[src/rtl/iso_stream_mux_if.sv]
// rtl/iso_stream_mux_if.sv - source/select inputs and selected-stream outputs of iso_stream_mux
interface iso_stream_mux_if #(
    parameter int LANES   = 4,
    parameter int SYM_W   = 8,
    parameter int NUM_SRC = 3,
    parameter int SEL_W   = (NUM_SRC > 1) ? $clog2(NUM_SRC) : 1
);
    logic [NUM_SRC*LANES*SYM_W-1:0] src_symbols;
    logic [NUM_SRC*LANES-1:0]       src_ctrl_flags;
    logic [SEL_W-1:0]               sel;
    logic                           sel_valid;
    logic                           err_clr;
    logic                           cnt_clr;
    logic [LANES*SYM_W-1:0]         out_symbols;
    logic [LANES-1:0]               out_ctrl_flags;
    logic [SEL_W-1:0]               out_src;
    logic                           sw_pulse;
    logic                           sel_err;
    logic [15:0]                    switch_cnt;

    modport master (
        output src_symbols, src_ctrl_flags, sel, sel_valid, err_clr, cnt_clr,
        input  out_symbols, out_ctrl_flags, out_src, sw_pulse, sel_err, switch_cnt
    );

    modport slave (
        input  src_symbols, src_ctrl_flags, sel, sel_valid, err_clr, cnt_clr,
        output out_symbols, out_ctrl_flags, out_src, sw_pulse, sel_err, switch_cnt
    );
endinterface

[src/rtl/iso_stream_mux.sv]
// rtl/iso_stream_mux.sv - pipelined multi-lane source selector with switch reporting
module iso_stream_mux #(
    parameter int LANES   = 4,
    parameter int SYM_W   = 8,
    parameter int NUM_SRC = 3,
    parameter int DEF_SRC = 0,
    parameter int PIPE    = 1,
    parameter int SEL_W   = (NUM_SRC > 1) ? $clog2(NUM_SRC) : 1
) (
    input  logic            clk,
    input  logic            rst_n,
    iso_stream_mux_if.slave io_bus
);
    localparam int              DW      = LANES * SYM_W;
    localparam logic [SEL_W-1:0] DEF_SEL = SEL_W'(DEF_SRC);

    logic [SEL_W-1:0] r_act_sel;
    logic [SEL_W-1:0] w_eff_sel;
    logic [SEL_W-1:0] w_last_tag_in;
    logic [DW-1:0]    w_sym;
    logic [LANES-1:0] w_flg;

    logic [DW-1:0]    r_sym [PIPE];
    logic [LANES-1:0] r_flg [PIPE];
    logic [SEL_W-1:0] r_tag [PIPE];
    logic             r_sw_pulse;
    logic             r_sel_err;
    logic [15:0]      r_switch_cnt;

    // A new select takes effect on the data sampled in the same cycle.
    always_comb begin
        w_eff_sel = r_act_sel;
        if (io_bus.sel_valid) begin
            w_eff_sel = (int'(io_bus.sel) < NUM_SRC) ? io_bus.sel : DEF_SEL;
        end
        w_sym = io_bus.src_symbols[DEF_SRC*DW +: DW];
        w_flg = io_bus.src_ctrl_flags[DEF_SRC*LANES +: LANES];
        for (int k = 0; k < NUM_SRC; k++) begin
            if (w_eff_sel == SEL_W'(k)) begin
                w_sym = io_bus.src_symbols[k*DW +: DW];
                w_flg = io_bus.src_ctrl_flags[k*LANES +: LANES];
            end
        end
    end

    generate
        if (PIPE == 1) begin : g_tag_single
            assign w_last_tag_in = w_eff_sel;
        end else begin : g_tag_multi
            assign w_last_tag_in = r_tag[PIPE-2];
        end
    endgenerate

    always_ff @(posedge clk or negedge rst_n) begin
        if (!rst_n) begin
            r_act_sel <= DEF_SEL;
            for (int i = 0; i < PIPE; i++) begin
                r_sym[i] <= '0;
                r_flg[i] <= '0;
                r_tag[i] <= DEF_SEL;
            end
        end else begin
            if (io_bus.sel_valid) begin
                r_act_sel <= w_eff_sel;
            end
            r_sym[0] <= w_sym;
            r_flg[0] <= w_flg;
            r_tag[0] <= w_eff_sel;
            for (int i = 1; i < PIPE; i++) begin
                r_sym[i] <= r_sym[i-1];
                r_flg[i] <= r_flg[i-1];
                r_tag[i] <= r_tag[i-1];
            end
        end
    end

    // Switch pulse, sticky error and saturating switch counter.
    always_ff @(posedge clk or negedge rst_n) begin
        if (!rst_n) begin
            r_sw_pulse   <= 1'b0;
            r_sel_err    <= 1'b0;
            r_switch_cnt <= '0;
        end else begin
            r_sw_pulse <= (w_last_tag_in != r_tag[PIPE-1]);
            if (io_bus.sel_valid && (int'(io_bus.sel) >= NUM_SRC)) begin
                r_sel_err <= 1'b1;
            end else if (io_bus.err_clr) begin
                r_sel_err <= 1'b0;
            end
            if (io_bus.cnt_clr) begin
                r_switch_cnt <= '0;
            end else if (r_sw_pulse && (r_switch_cnt != 16'hFFFF)) begin
                r_switch_cnt <= r_switch_cnt + 16'd1;
            end
        end
    end

    assign io_bus.out_symbols    = r_sym[PIPE-1];
    assign io_bus.out_ctrl_flags = r_flg[PIPE-1];
    assign io_bus.out_src        = r_tag[PIPE-1];
    assign io_bus.sw_pulse       = r_sw_pulse;
    assign io_bus.sel_err        = r_sel_err;
    assign io_bus.switch_cnt     = r_switch_cnt;
endmodule

[src/flat_wrapper.sv]
// flat-port wrapper written by rule: the top's interface ports become plain ports
module iso_stream_mux_flat 
#(
    parameter int LANES   = 4,
    parameter int SYM_W   = 8,
    parameter int NUM_SRC = 3,
    parameter int DEF_SRC = 0,
    parameter int PIPE    = 1,
    parameter int SEL_W   = (NUM_SRC > 1) ? $clog2(NUM_SRC) : 1
)
  (clk, rst_n, io_bus_src_symbols, io_bus_src_ctrl_flags, io_bus_sel, io_bus_sel_valid, io_bus_err_clr, io_bus_cnt_clr, io_bus_out_symbols, io_bus_out_ctrl_flags, io_bus_out_src, io_bus_sw_pulse, io_bus_sel_err, io_bus_switch_cnt);
  iso_stream_mux_if #(.LANES(LANES), .SYM_W(SYM_W), .NUM_SRC(NUM_SRC), .SEL_W(SEL_W)) io_bus_i ();
  input  logic clk;
  input  logic rst_n;
  input wire logic [$bits(io_bus_i.src_symbols)-1:0] io_bus_src_symbols;
  input wire logic [$bits(io_bus_i.src_ctrl_flags)-1:0] io_bus_src_ctrl_flags;
  input wire logic [$bits(io_bus_i.sel)-1:0] io_bus_sel;
  input wire logic [$bits(io_bus_i.sel_valid)-1:0] io_bus_sel_valid;
  input wire logic [$bits(io_bus_i.err_clr)-1:0] io_bus_err_clr;
  input wire logic [$bits(io_bus_i.cnt_clr)-1:0] io_bus_cnt_clr;
  output wire logic [$bits(io_bus_i.out_symbols)-1:0] io_bus_out_symbols;
  output wire logic [$bits(io_bus_i.out_ctrl_flags)-1:0] io_bus_out_ctrl_flags;
  output wire logic [$bits(io_bus_i.out_src)-1:0] io_bus_out_src;
  output wire logic [$bits(io_bus_i.sw_pulse)-1:0] io_bus_sw_pulse;
  output wire logic [$bits(io_bus_i.sel_err)-1:0] io_bus_sel_err;
  output wire logic [$bits(io_bus_i.switch_cnt)-1:0] io_bus_switch_cnt;
  assign io_bus_i.src_symbols = io_bus_src_symbols;
  assign io_bus_i.src_ctrl_flags = io_bus_src_ctrl_flags;
  assign io_bus_i.sel = io_bus_sel;
  assign io_bus_i.sel_valid = io_bus_sel_valid;
  assign io_bus_i.err_clr = io_bus_err_clr;
  assign io_bus_i.cnt_clr = io_bus_cnt_clr;
  assign io_bus_out_symbols = io_bus_i.out_symbols;
  assign io_bus_out_ctrl_flags = io_bus_i.out_ctrl_flags;
  assign io_bus_out_src = io_bus_i.out_src;
  assign io_bus_sw_pulse = io_bus_i.sw_pulse;
  assign io_bus_sel_err = io_bus_i.sel_err;
  assign io_bus_switch_cnt = io_bus_i.switch_cnt;
  iso_stream_mux #(.LANES(LANES), .SYM_W(SYM_W), .NUM_SRC(NUM_SRC), .DEF_SRC(DEF_SRC), .PIPE(PIPE), .SEL_W(SEL_W)) u_core (.clk(clk), .rst_n(rst_n), .io_bus(io_bus_i));
endmodule
[config.mk]
export PLATFORM = asap7
export DESIGN_NAME = iso_stream_mux_flat
export DESIGN_NICKNAME = d
export VERILOG_FILES = /design/src/rtl/iso_stream_mux_if.sv /design/src/rtl/iso_stream_mux.sv /design/src/flat_wrapper.sv
export SDC_FILE = /design/constraint.sdc
export NUM_CORES = 1
export LEC_CHECK = 0
export BUFFER_PORTS_ARGS = -buffer_cell BUFx2_ASAP7_75t_R
export CAP_MARGIN = 20
export CORE_AREA = 1 1 10.2 10.4
export CORNER = TC
export CTS_CLUSTER_DIAMETER = 15
export DETAILED_ROUTE_END_ITERATION = 12
export DIE_AREA = 0 0 11.2 11.4
export GPL_TIMING_DRIVEN = 0
export PLACE_DENSITY = 0.85
export SYNTH_ARGS = -nofsm -noshare
export SYNTH_HDL_FRONTEND = slang
export SYNTH_SLANG_ARGS = --single-unit
[constraint.sdc]
# times in ps, capacitances in fF
create_clock -name clk -period 510 [get_ports clk]
set_input_delay 102 -clock clk [delete_from_list [all_inputs] [get_ports clk]]
set_output_delay 102 -clock clk [all_outputs]
set_load 10 [all_outputs]
==> reports/summary.txt, run 1 <==
layout net count: 622
1st-iter DRT viols: 61
final hold violation count: 0
Mapped Cells: 270
CP max FO: 8
worst min path class: primary input to flip-flop
post-DP HPWL: 841 µm
# fillers: 470
first-pass GRT wire length: 1.55 mm
Synth Register Bits: 58
Seq/Total Area, Yosys: 0.541
chip width: 11.2 µm
setup tns final: 0 ps
critical path, cell by cell: INVx1 > BUFx2
Final Cycle Share: 0.616
vias: 3,347
Clock Tree Root: BUFx2
antenna cells: 0
Hold WS: 54.0 ps
hold bufs inserted after CTS: 0
I/O pin count: 171
Area Growth Syn to Fin: 45.6%
TritonCTS clock tree: built
Starting Density: 0.486
H-tree depth: 3
Static Leak: 39.5 nW
Post-Layout Cell Count: 580
die area: 128 µm²
num rows: 34
Final Max Tran Viols: 0
Fmax: 3.18 GHz
Finish-stage setup viols: 0
post-layout power: 0.000358 W
drt first pass iters: 2
Clk pin slew, worst setup/hold paths: 28 ps
share of layout cells above drive strength 1: 0.428
PostCTS Resize Cnt: 0
Die Y: 11.4 µm
Max-cap violations: 0
antenna-violating nets left: 0
Crit path buffers/inverters: 2
Worst VDD drop: 1.78 mV
clock skew: 5.86 ps
worst hold start: io_bus_cnt_clr
RSZ-0062 raised after global routing: false
Core Area: 83.8 µm²
P per Cell Area: 6050 nW/µm²
DR WL/cell: 1.69 µm
fin crit period: 314 ps
Crit path arrival time: 212 ps
required time of the critical path: 408 ps
largest net degree at the start of global routing: 59
Mapped Avg Cell Area: 0.151 µm²
Final Routed Wirelength: 980 µm
endpoint class of the critical path: output pin
All-Layer GR Usage: 0.0953
Relative slew margins: 0.168
Yosys warning count: 1
maximum clock insertion buffer count: 2
CP startpoint: u_core.io_bus.sw_pulse$_DFF_PN0_
TritonCTS Buffers: 9
Setup crit start kind: flip-flop
Skew-Pair Late Insertion Delay: 60 ps
Placer Congestion: 0.581
total grt overflow: 0
cell area after synthesis: 40.7 µm²
PortBufs: 169
vias per inst: 5.77
slew of the pin with the lowest slew margin: 266 ps
slowest cell delay on critical path: 88 ps
Post-CTS Setup Bufs: 0
synth unique cells: 27
Slowest cell on crit path: DFFASRHQNx1
number of remaining DRC errors: 0
Clock Sinks: 58
CP delay by family, top: flip-flops
run status: finished, final reports clean
Cells after DPL: 564
vias in the first global route: 3,409
FF-to-FF Start: u_core.io_bus.switch_cnt[1]$_DFFE_PN0P_
Crit Path Class: flip-flop to output pin
-- worst paths after layout --
kind                            cells past startpoint                                       end  slack [ps]
max in group asynchronous                           1    u_core.io_bus.out_symbols[3]$_DFF_PN0_         363
worst min-delay path                                2  u_core.io_bus.switch_cnt[10]$_DFFE_PN0P_          54
worst max-delay path                                2                           io_bus_sw_pulse         196
worst max register to register                      5  u_core.io_bus.switch_cnt[10]$_DFFE_PN0P_         204
min in group asynchronous                           1   u_core.io_bus.switch_cnt[2]$_DFFE_PN0P_          81
worst min register to register                      1   u_core.io_bus.switch_cnt[7]$_DFFE_PN0P_          65
-- flip-flops by register name, indices dropped and copies added, names as in the netlist --
name / cells
u_core.io_bus.out_ctrl_flags: 4
u_core.io_bus.out_src: 2
u_core.io_bus.out_symbols: 32
u_core.io_bus.sel_err: 1
u_core.io_bus.sw_pulse: 1
u_core.io_bus.switch_cnt: 16
u_core.r_act_sel: 2
-- cells in the mapped netlist --
master       instances  share of area
NOR2x1               4         0.0086
OA21x2               2         0.0050
OA22x2               1         0.0036
AO31x2               2          0.011
NOR3x1               1         0.0039
OR4x1                6          0.015
OR5x1                2         0.0057
AOI211x1             1         0.0043
DFFASRHQNx1         58           0.54
OR3x1                7          0.015
AND3x1               7          0.015
NOR2x2               2         0.0072
XNOR2x1              1         0.0043
AOI21x1              1         0.0029
AO21x1              40          0.086
INVx1               62          0.067
XNOR2x2              5          0.020
AND2x2               4         0.0086
BUFx2                7          0.013
TIEHIx1              1         0.0011
OR2x2                5          0.011
OAI21x1              2         0.0057
OA211x2              2         0.0057
AO32x1               1         0.0029
AO22x1              36           0.12
NAND2x1              6          0.013
BUFx3                4         0.0086
-- stage by stage --
stage	instance area, µm²	worst slack, ps	util
2_1_floorplan	43.2	209	-
3_3_place_gp	57.5	191	0.686
3_5_place_dp	57.5	188	0.686
4_1_cts	59.2	194	0.707
5_1_grt	59.2	184	0.707
6_report	59.2	196	0.707
-- where the power goes --
part | internal [W] | total (W) | switching [W] | leakage [nW]
sequential | 0.000118 | 0.000124 | 0.00000636 | 9.63
clock | 0.0000571 | 0.000103 | 0.0000462 | 2.08
combinational | 0.0000439 | 0.000131 | 0.0000867 | 27.7
-- cells in the final DEF, fill, tap and decap left out, types with 3 or more instances in the layout --
cell type,n
NOR2x1,4
BUFx2,187
NAND2x1,6
TIEHIx1,58
INVx1,62
OR2x2,5
AND2x2,4
AO21x1,40
AO22x1,36
DFFASRHQNx1,58
OR4x1,6
BUFx3,4
BUFx8,3
AND3x1,7
XNOR2x2,5
OR3x1,7
-- cells by family after synthesis --
family,count (synthesis),share of synthesized area
AO/OA/AOI/OAI,88,0.244
XOR/XNOR,6,0.0240
buffers and inverters,73,0.0878
flip-flops,58,0.541
other,1,0.00108
AND/OR/NAND/NOR,44,0.103
-- cell type report --
class                      count  area (µm²)  share of cell area
buffer                        11       0.860              0.0145
tap                           68        1.98              0.0335
multi-input combinational    138        15.1               0.255
timing repair buffer         169        12.3               0.208
inverter                      62        2.71              0.0458
clock buffer                  16        1.74              0.0293
tie                           58        2.54              0.0428
sequential                    58        22.0               0.371
-- layer usage --
metal,GRT usage,wire length [µm]
M2,0.151,251
M3,0.176,442
M4,0.0946,203
M5,0.0554,82
M6,0,0
M7,0,0
(Power assumes the default switching activity.)
==> run 2: changes to the inputs <==
Settings changed: CORE_AREA 1 1 10.2 10.4 to 1 1 10.5 10.7, DIE_AREA 0 0 11.2 11.4 to 0 0 11.5 11.7, PLACE_DENSITY 0.85 to 0.8.
Clock period 510 ps to 325 ps, I/O delays scaled along.
==> run 2 against run 1 <==
Against the previous run:
- worst hold slack worse by 35 ps
- power up 51%
- critical path type is now flip-flop to flip-flop
- combinational power rose by 56%
- largest cell class unchanged
- first-iteration DRC count fell by 16%
- sequential power grew 57%
- global-route usage is 0.35 points lower
- clock power increased by 38%
- final area decreased by 0.37%
- largest power group unchanged
- die area is 5.4% higher
- clock-buffer cell count shrank 2
==> reports/summary.txt, run 2 (same netlist as run 1, synthesis figures left out) <==
run status: finished, final reports clean
Relative slew margins: 0.163 (-0.00462)
total grt overflow: 0 (unchanged)
CP delay by family, top: simple AND/OR/NAND/NOR gates
fin crit period: 307 ps
Post-Layout Cell Count: 581 (+0.17%)
post-layout power: 0.000542 W (+51%)
Clk pin slew, worst setup/hold paths: 28 ps (about the same)
I/O pin count: 171 (unchanged)
All-Layer GR Usage: 0.0917 (-0.00354)
Clock Sinks: 58 (unchanged)
Die Y: 11.7 µm (+2.6%)
Clock Tree Root: BUFx2
Static Leak: 39.1 nW (-1.0%)
Area Growth Syn to Fin: 45.0%
DRT M2 WL: 283 µm (+13%)
setup tns final: 0 ps (unchanged)
WL M3: 446 µm (+0.90%)
hold bufs inserted after CTS: 0 (unchanged)
antenna cells: 0 (unchanged)
r2r endpoint: u_core.io_bus.switch_cnt[10]$_DFFE_PN0P_
number of remaining DRC errors: 0 (unchanged)
H-tree depth: 3 (unchanged)
largest net degree at the start of global routing: 59 (unchanged)
Cells after DPL: 566 (+0.35%)
num rows: 35 (+2.9%)
Fmax: 3.26 GHz
1st-iter DRT viols: 51 (-16%)
worst min path class: primary input to flip-flop
vias: 3,286 (-1.8%)
Starting Density: 0.456 (-0.0300)
Slowest cell on crit path: DFFASRHQNx1
most common cell after layout, fill and taps aside: BUFx2
Finish-stage setup viols: 0 (unchanged)
clock skew: 6.25 ps (+0.394 ps)
Final Max Tran Viols: 0 (unchanged)
required time of the critical path: 365 ps (-43 ps)
worst hold start: io_bus_cnt_clr
chip width: 11.5 µm (+2.7%)
PortBufs: 169 (unchanged)
# fillers: 477 (+1.5%)
commonest non-fill, non-tap cells in the layout: 187 x BUFx2, 62 x INVx1, 58 x DFFASRHQNx1, 58 x TIEHIx1, 40 x AO21x1
pre-CTS WS: 18.5 ps (-170 ps)
P per Cell Area: 9180 nW/µm² (+52%)
Setup crit start kind: flip-flop
Crit path buffers/inverters: 0 (-2)
slew of the pin with the lowest slew margin: 268 ps (+1.48 ps)
DR top layer: M5
final hold violation count: 0 (unchanged)
Core Area: 89.3 µm² (+6.6%)
M4 wire length: 149 µm (-27%)
CP max FO: 5 (-3)
share of layout cells above drive strength 1: 0.427 (-0.00112)
Worst VDD drop: 3.00 mV (+69%)
critical path, cell by cell: OR5x1 > OR5x1 > OR3x1 > OR2x2 > AOI211x1
Crit path arrival time: 347 ps (+135 ps)
maximum clock insertion buffer count: 2 (unchanged)
Largest register FFs: 32 (unchanged)
fin worst setup slack: 17.8 ps (-178 ps)
die area: 135 µm² (+5.4%)
post-layout util: 0.661 (-0.0462)
RSZ-0062 raised after global routing: false
Skew-Pair Late Insertion Delay: 60 ps (about the same)
Final Cycle Share: 0.945
Placer Congestion: 0.556 (-4.3%)
vias per inst: 5.66 (-2.0%)
drt first pass iters: 4 (+2)
Worst Hold Path EP: u_core.io_bus.switch_cnt[10]$_DFFE_PN0P_
FF-to-FF Start: u_core.io_bus.switch_cnt[4]$_DFFE_PN0P_
vias in the first global route: 3,474 (+1.9%)
slowest cell delay on critical path: 77 ps (-10 ps)
DR WL/cell: 1.68 µm (-0.78%)
Final Routed Wirelength: 974 µm (-0.61%)
Top cell by count, worst path: OR5x1
Worst Reg-to-Reg Cells: 5 (unchanged)
layout net count: 622 (unchanged)
Max-cap violations: 0 (unchanged)
PostCTS Resize Cnt: 0 (unchanged)
TritonCTS Buffers: 9 (unchanged)
endpoint class of the critical path: flip-flop
post-DP HPWL: 834 µm (-0.81%)
Reg2Reg Setup Slack: 18 ps (-186 ps)
antenna-violating nets left: 0 (unchanged)
first-pass GRT wire length: 1.59 mm (+2.7%)
Crit Path Class: flip-flop to flip-flop
TritonCTS clock tree: built
Post-CTS Setup Bufs: 0 (unchanged)
hold depth: 2 (unchanged)
[run 2: area by class of cell]
type                            instances  area [µm²]  share of cell area
Buffer                                 11       0.860              0.0146
Clock buffer                           14        1.39              0.0235
Clock inverter                          1      0.0729             0.00124
Inverter                               62        2.71              0.0460
Multi-Input combinational cell        138        15.1               0.256
Sequential cell                        58        22.0               0.373
Tap cell                               70        2.04              0.0346
Tie cell                               58        2.54              0.0430
Timing Repair Buffer                  169        12.3               0.209
[run 2: metal layers]
layer | vias up | track usage
M4 | 98 | 0.0606
M3 | 258 | 0.180
M7 | - | 0
M2 | 1612 | 0.164
M1 | 1318 | -
M6 | 0 | 0
M5 | 0 | 0.0508
[run 2: worst register-to-register path, stage by stage (launching register included)]
cell	delay [ps]
DFFASRHQNx1	77
OR5x1	68
OR5x1	59
OR3x1	41
OR2x2	29
AOI211x1	14
[run 2: per-stage QoR]
step	area, µm²	hold slack [ps]
2_1_floorplan	43.2	43.8
3_3_place_gp	57.5	64.7
3_5_place_dp	57.5	65.8
4_1_cts	59.0	17.1
5_1_grt	59.0	14.3
6_report	59.0	19.4
[run 2: report_power, final]
group / internal (W) / total [W] / switching [W]
clock: 0.0000706 / 0.000142 / 0.0000716
sequential: 0.000185 / 0.000195 / 0.00000977
combinational: 0.0000690 / 0.000205 / 0.000136
[run 2: worst max-delay path by stage]
stage / startpoint / end / cells past startpoint
5_1_grt: u_core.io_bus.switch_cnt[1]$_DFFE_PN0P_ / u_core.io_bus.switch_cnt[10]$_DFFE_PN0P_ / 5
6_report: u_core.io_bus.switch_cnt[4]$_DFFE_PN0P_ / u_core.io_bus.switch_cnt[10]$_DFFE_PN0P_ / 5
2_1_floorplan: u_core.io_bus.switch_cnt[4]$_DFFE_PN0P_ / u_core.io_bus.switch_cnt[10]$_DFFE_PN0P_ / 5
3_5_place_dp: u_core.io_bus.switch_cnt[4]$_DFFE_PN0P_ / u_core.io_bus.switch_cnt[10]$_DFFE_PN0P_ / 5
3_3_place_gp: u_core.io_bus.switch_cnt[4]$_DFFE_PN0P_ / u_core.io_bus.switch_cnt[10]$_DFFE_PN0P_ / 5
4_1_cts: u_core.io_bus.switch_cnt[4]$_DFFE_PN0P_ / u_core.io_bus.switch_cnt[10]$_DFFE_PN0P_ / 5
==> run 3: changes to the inputs <==
Settings changed: CORE_AREA 1 1 10.5 10.7 to 1 1 11.2 11.4, DIE_AREA 0 0 11.5 11.7 to 0 0 12.2 12.4, PLACE_DENSITY 0.8 to 0.71.
==> run 3 against run 2 <==
Against the previous run:
- maximum frequency rose by 0.66%
- combinational power barely moved
- critical path depth did not move
- sequential cell count did not move
- final area rose by 0.77%
- first-iteration DRC count rose by 5.9%
==> reports/summary.txt, run 3 (same netlist as run 1, synthesis figures left out) <==
H-tree depth: 3 (unchanged)
largest net degree at the start of global routing: 59 (unchanged)
drt first pass iters: 4 (unchanged)
All-Layer GR Usage: 0.0809 (-0.0109)
Psw: 0.000218 W (+0.14%)
I/O pin count: 171 (unchanged)
vias per inst: 5.66 (+0.16%)
clock skew: 5.14 ps (-1.12 ps)
Skew-Pair Late Insertion Delay: 61 ps (about the same)
commonest non-fill, non-tap cells in the layout: 187 x BUFx2, 62 x INVx1, 58 x DFFASRHQNx1, 58 x TIEHIx1, 40 x AO21x1
Core Area: 104 µm² (+17%)
Crit path arrival time: 347 ps (about the same)
RSZ-0062 raised after global routing: false
Cells after DPL: 572 (+1.1%)
Clk pin slew, worst setup/hold paths: 29 ps (about the same)
DR WL/cell: 1.63 µm (-2.8%)
PortBufs: 169 (unchanged)
Hold WS: 14.7 ps (-4.67 ps)
run status: finished, final reports clean
most common cell after layout, fill and taps aside: BUFx2
Clock Sinks: 58 (unchanged)
register area: 22.0 µm² (unchanged)
TritonCTS clock tree: built
CP startpoint: u_core.io_bus.switch_cnt[4]$_DFFE_PN0P_
hold bufs inserted after CTS: 0 (unchanged)
worst hold start: io_bus_cnt_clr
Seq pwr share: 0.347 (-0.012)
Final Cycle Share: 0.939 (-0.00618)
antenna cells: 0 (unchanged)
Reg2Reg Setup Slack: 20 ps (+2 ps)
Crit Path Class: flip-flop to flip-flop
Die Y: 12.4 µm (+6.0%)
Finish-stage setup viols: 0 (unchanged)
CP max FO: 5 (unchanged)
P per Cell Area: 9440 nW/µm² (+2.8%)
Clock power frac: 0.289 (+0.027)
TritonCTS Buffers: 9 (unchanged)
maximum clock insertion buffer count: 2 (unchanged)
layout net count: 622 (unchanged)
P_int: 0.000343 W (+5.9%)
Worst VDD drop: 3.04 mV (+1.3%)
Final Routed Wirelength: 958 µm (-1.6%)
Starting Density: 0.391 (-0.0650)
Largest register FFs: 32 (unchanged)
Max-cap violations: 0 (unchanged)
endpoint class of the critical path: flip-flop
multi-input logic area: 15.1 µm² (unchanged)
Placer Congestion: 0.541 (-2.6%)
worst min path class: primary input to flip-flop
share of layout cells above drive strength 1: 0.428 (+0.00112)
PostCTS Resize Cnt: 0 (unchanged)
Clock Tree Root: BUFx2
fin crit period: 305 ps (-2.01 ps)
FF-to-FF Start: u_core.io_bus.switch_cnt[4]$_DFFE_PN0P_
# fillers: 595 (+25%)
total grt overflow: 0 (unchanged)
final hold violation count: 0 (unchanged)
post-layout power: 0.000561 W (+3.6%)
Fmax: 3.28 GHz (+0.66%)
combinational share of power: 0.364 (-0.014)
vias: 3,331 (+1.4%)
die area: 151 µm² (+12%)
Area Growth Syn to Fin: 46.1%
Post-Layout Cell Count: 588 (+1.2%)
required time of the critical path: 367 ps (+3 ps)
Relative slew margins: 0.206 (+0.0421)
Switching Share: 0.388 (-0.0133)
antenna-violating nets left: 0 (unchanged)
Post-CTS Setup Bufs: 0 (unchanged)
first-pass GRT wire length: 1.55 mm (-2.2%)
slew of the pin with the lowest slew margin: 254 ps (-13.5 ps)
Setup crit start kind: flip-flop
Static Leak: 39.5 nW (+1.0%)
number of remaining DRC errors: 0 (unchanged)
vias in the first global route: 3,553 (+2.3%)
setup tns final: 0 ps (unchanged)
Final Max Tran Viols: 0 (unchanged)
num rows: 38 (+8.6%)
chip width: 12.2 µm (+6.1%)
1st-iter DRT viols: 54 (+5.9%)
post-DP HPWL: 797 µm (-4.5%)
run 3: cell count changes in the layout (fill, tap and decap cells not counted):
| cell | change |
|---|---|
| INVx3 | -1 |
| BUFx8 | +2 |
run 3: final cells by class:
cell class,instances,area share
clock buffer,16,0.0292
buffer,11,0.0145
inverter,62,0.0456
tie,58,0.0427
sequential,58,0.370
timing repair buffer,169,0.207
multi-input combinational,138,0.254
tap,76,0.0373
run 3: worst paths after layout:
path | end | cells past startpoint
hold / removal | u_core.io_bus.switch_cnt[10]$_DFFE_PN0P_ | 2
setup reg to reg | u_core.io_bus.switch_cnt[10]$_DFFE_PN0P_ | 5
hold reg to reg | u_core.io_bus.switch_cnt[7]$_DFFE_PN0P_ | 1
min in group asynchronous | u_core.io_bus.out_symbols[29]$_DFF_PN0_ | 1
setup / recovery | u_core.io_bus.switch_cnt[10]$_DFFE_PN0P_ | 5
max in group asynchronous | u_core.io_bus.out_symbols[16]$_DFF_PN0_ | 1
run 3: metal layers:
metal	vias to the layer above	GRT usage	wire (µm)
M7	-	0	0
M5	0	0.0623	108
M2	1660	0.146	293
M6	0	0	0
M1	1318	-	-
M3	251	0.148	426
M4	102	0.0495	129
run 3: worst max-delay path, stage by stage (launching register included):
cell	delay, ps
DFFASRHQNx1	77
OR5x1	67
OR5x1	58
OR3x1	42
OR2x2	29
AOI211x1	14
run 3: power by group through the flow:
stage / sequential (W) / combinational (W) / clock (W)
final: 0.000194 / 0.000204 / 0.000162
after global routing: 0.000196 / 0.000212 / 0.000173
after CTS: 0.000195 / 0.000206 / 0.000165
after detailed placement: 0.000200 / 0.000206 / 0
after global placement: 0.000199 / 0.000205 / 0
after floorplan: 0.000198 / 0.000146 / 0
run 3: through the flow:
stage	cell area [µm²]	util	worst slack (ps)
2_1_floorplan	43.2	-	34.0
3_3_place_gp	57.7	0.554	21.7
3_5_place_dp	57.7	0.554	21.9
4_1_cts	59.4	0.571	21.2
5_1_grt	59.4	0.571	12.5
6_report	59.4	0.571	19.8
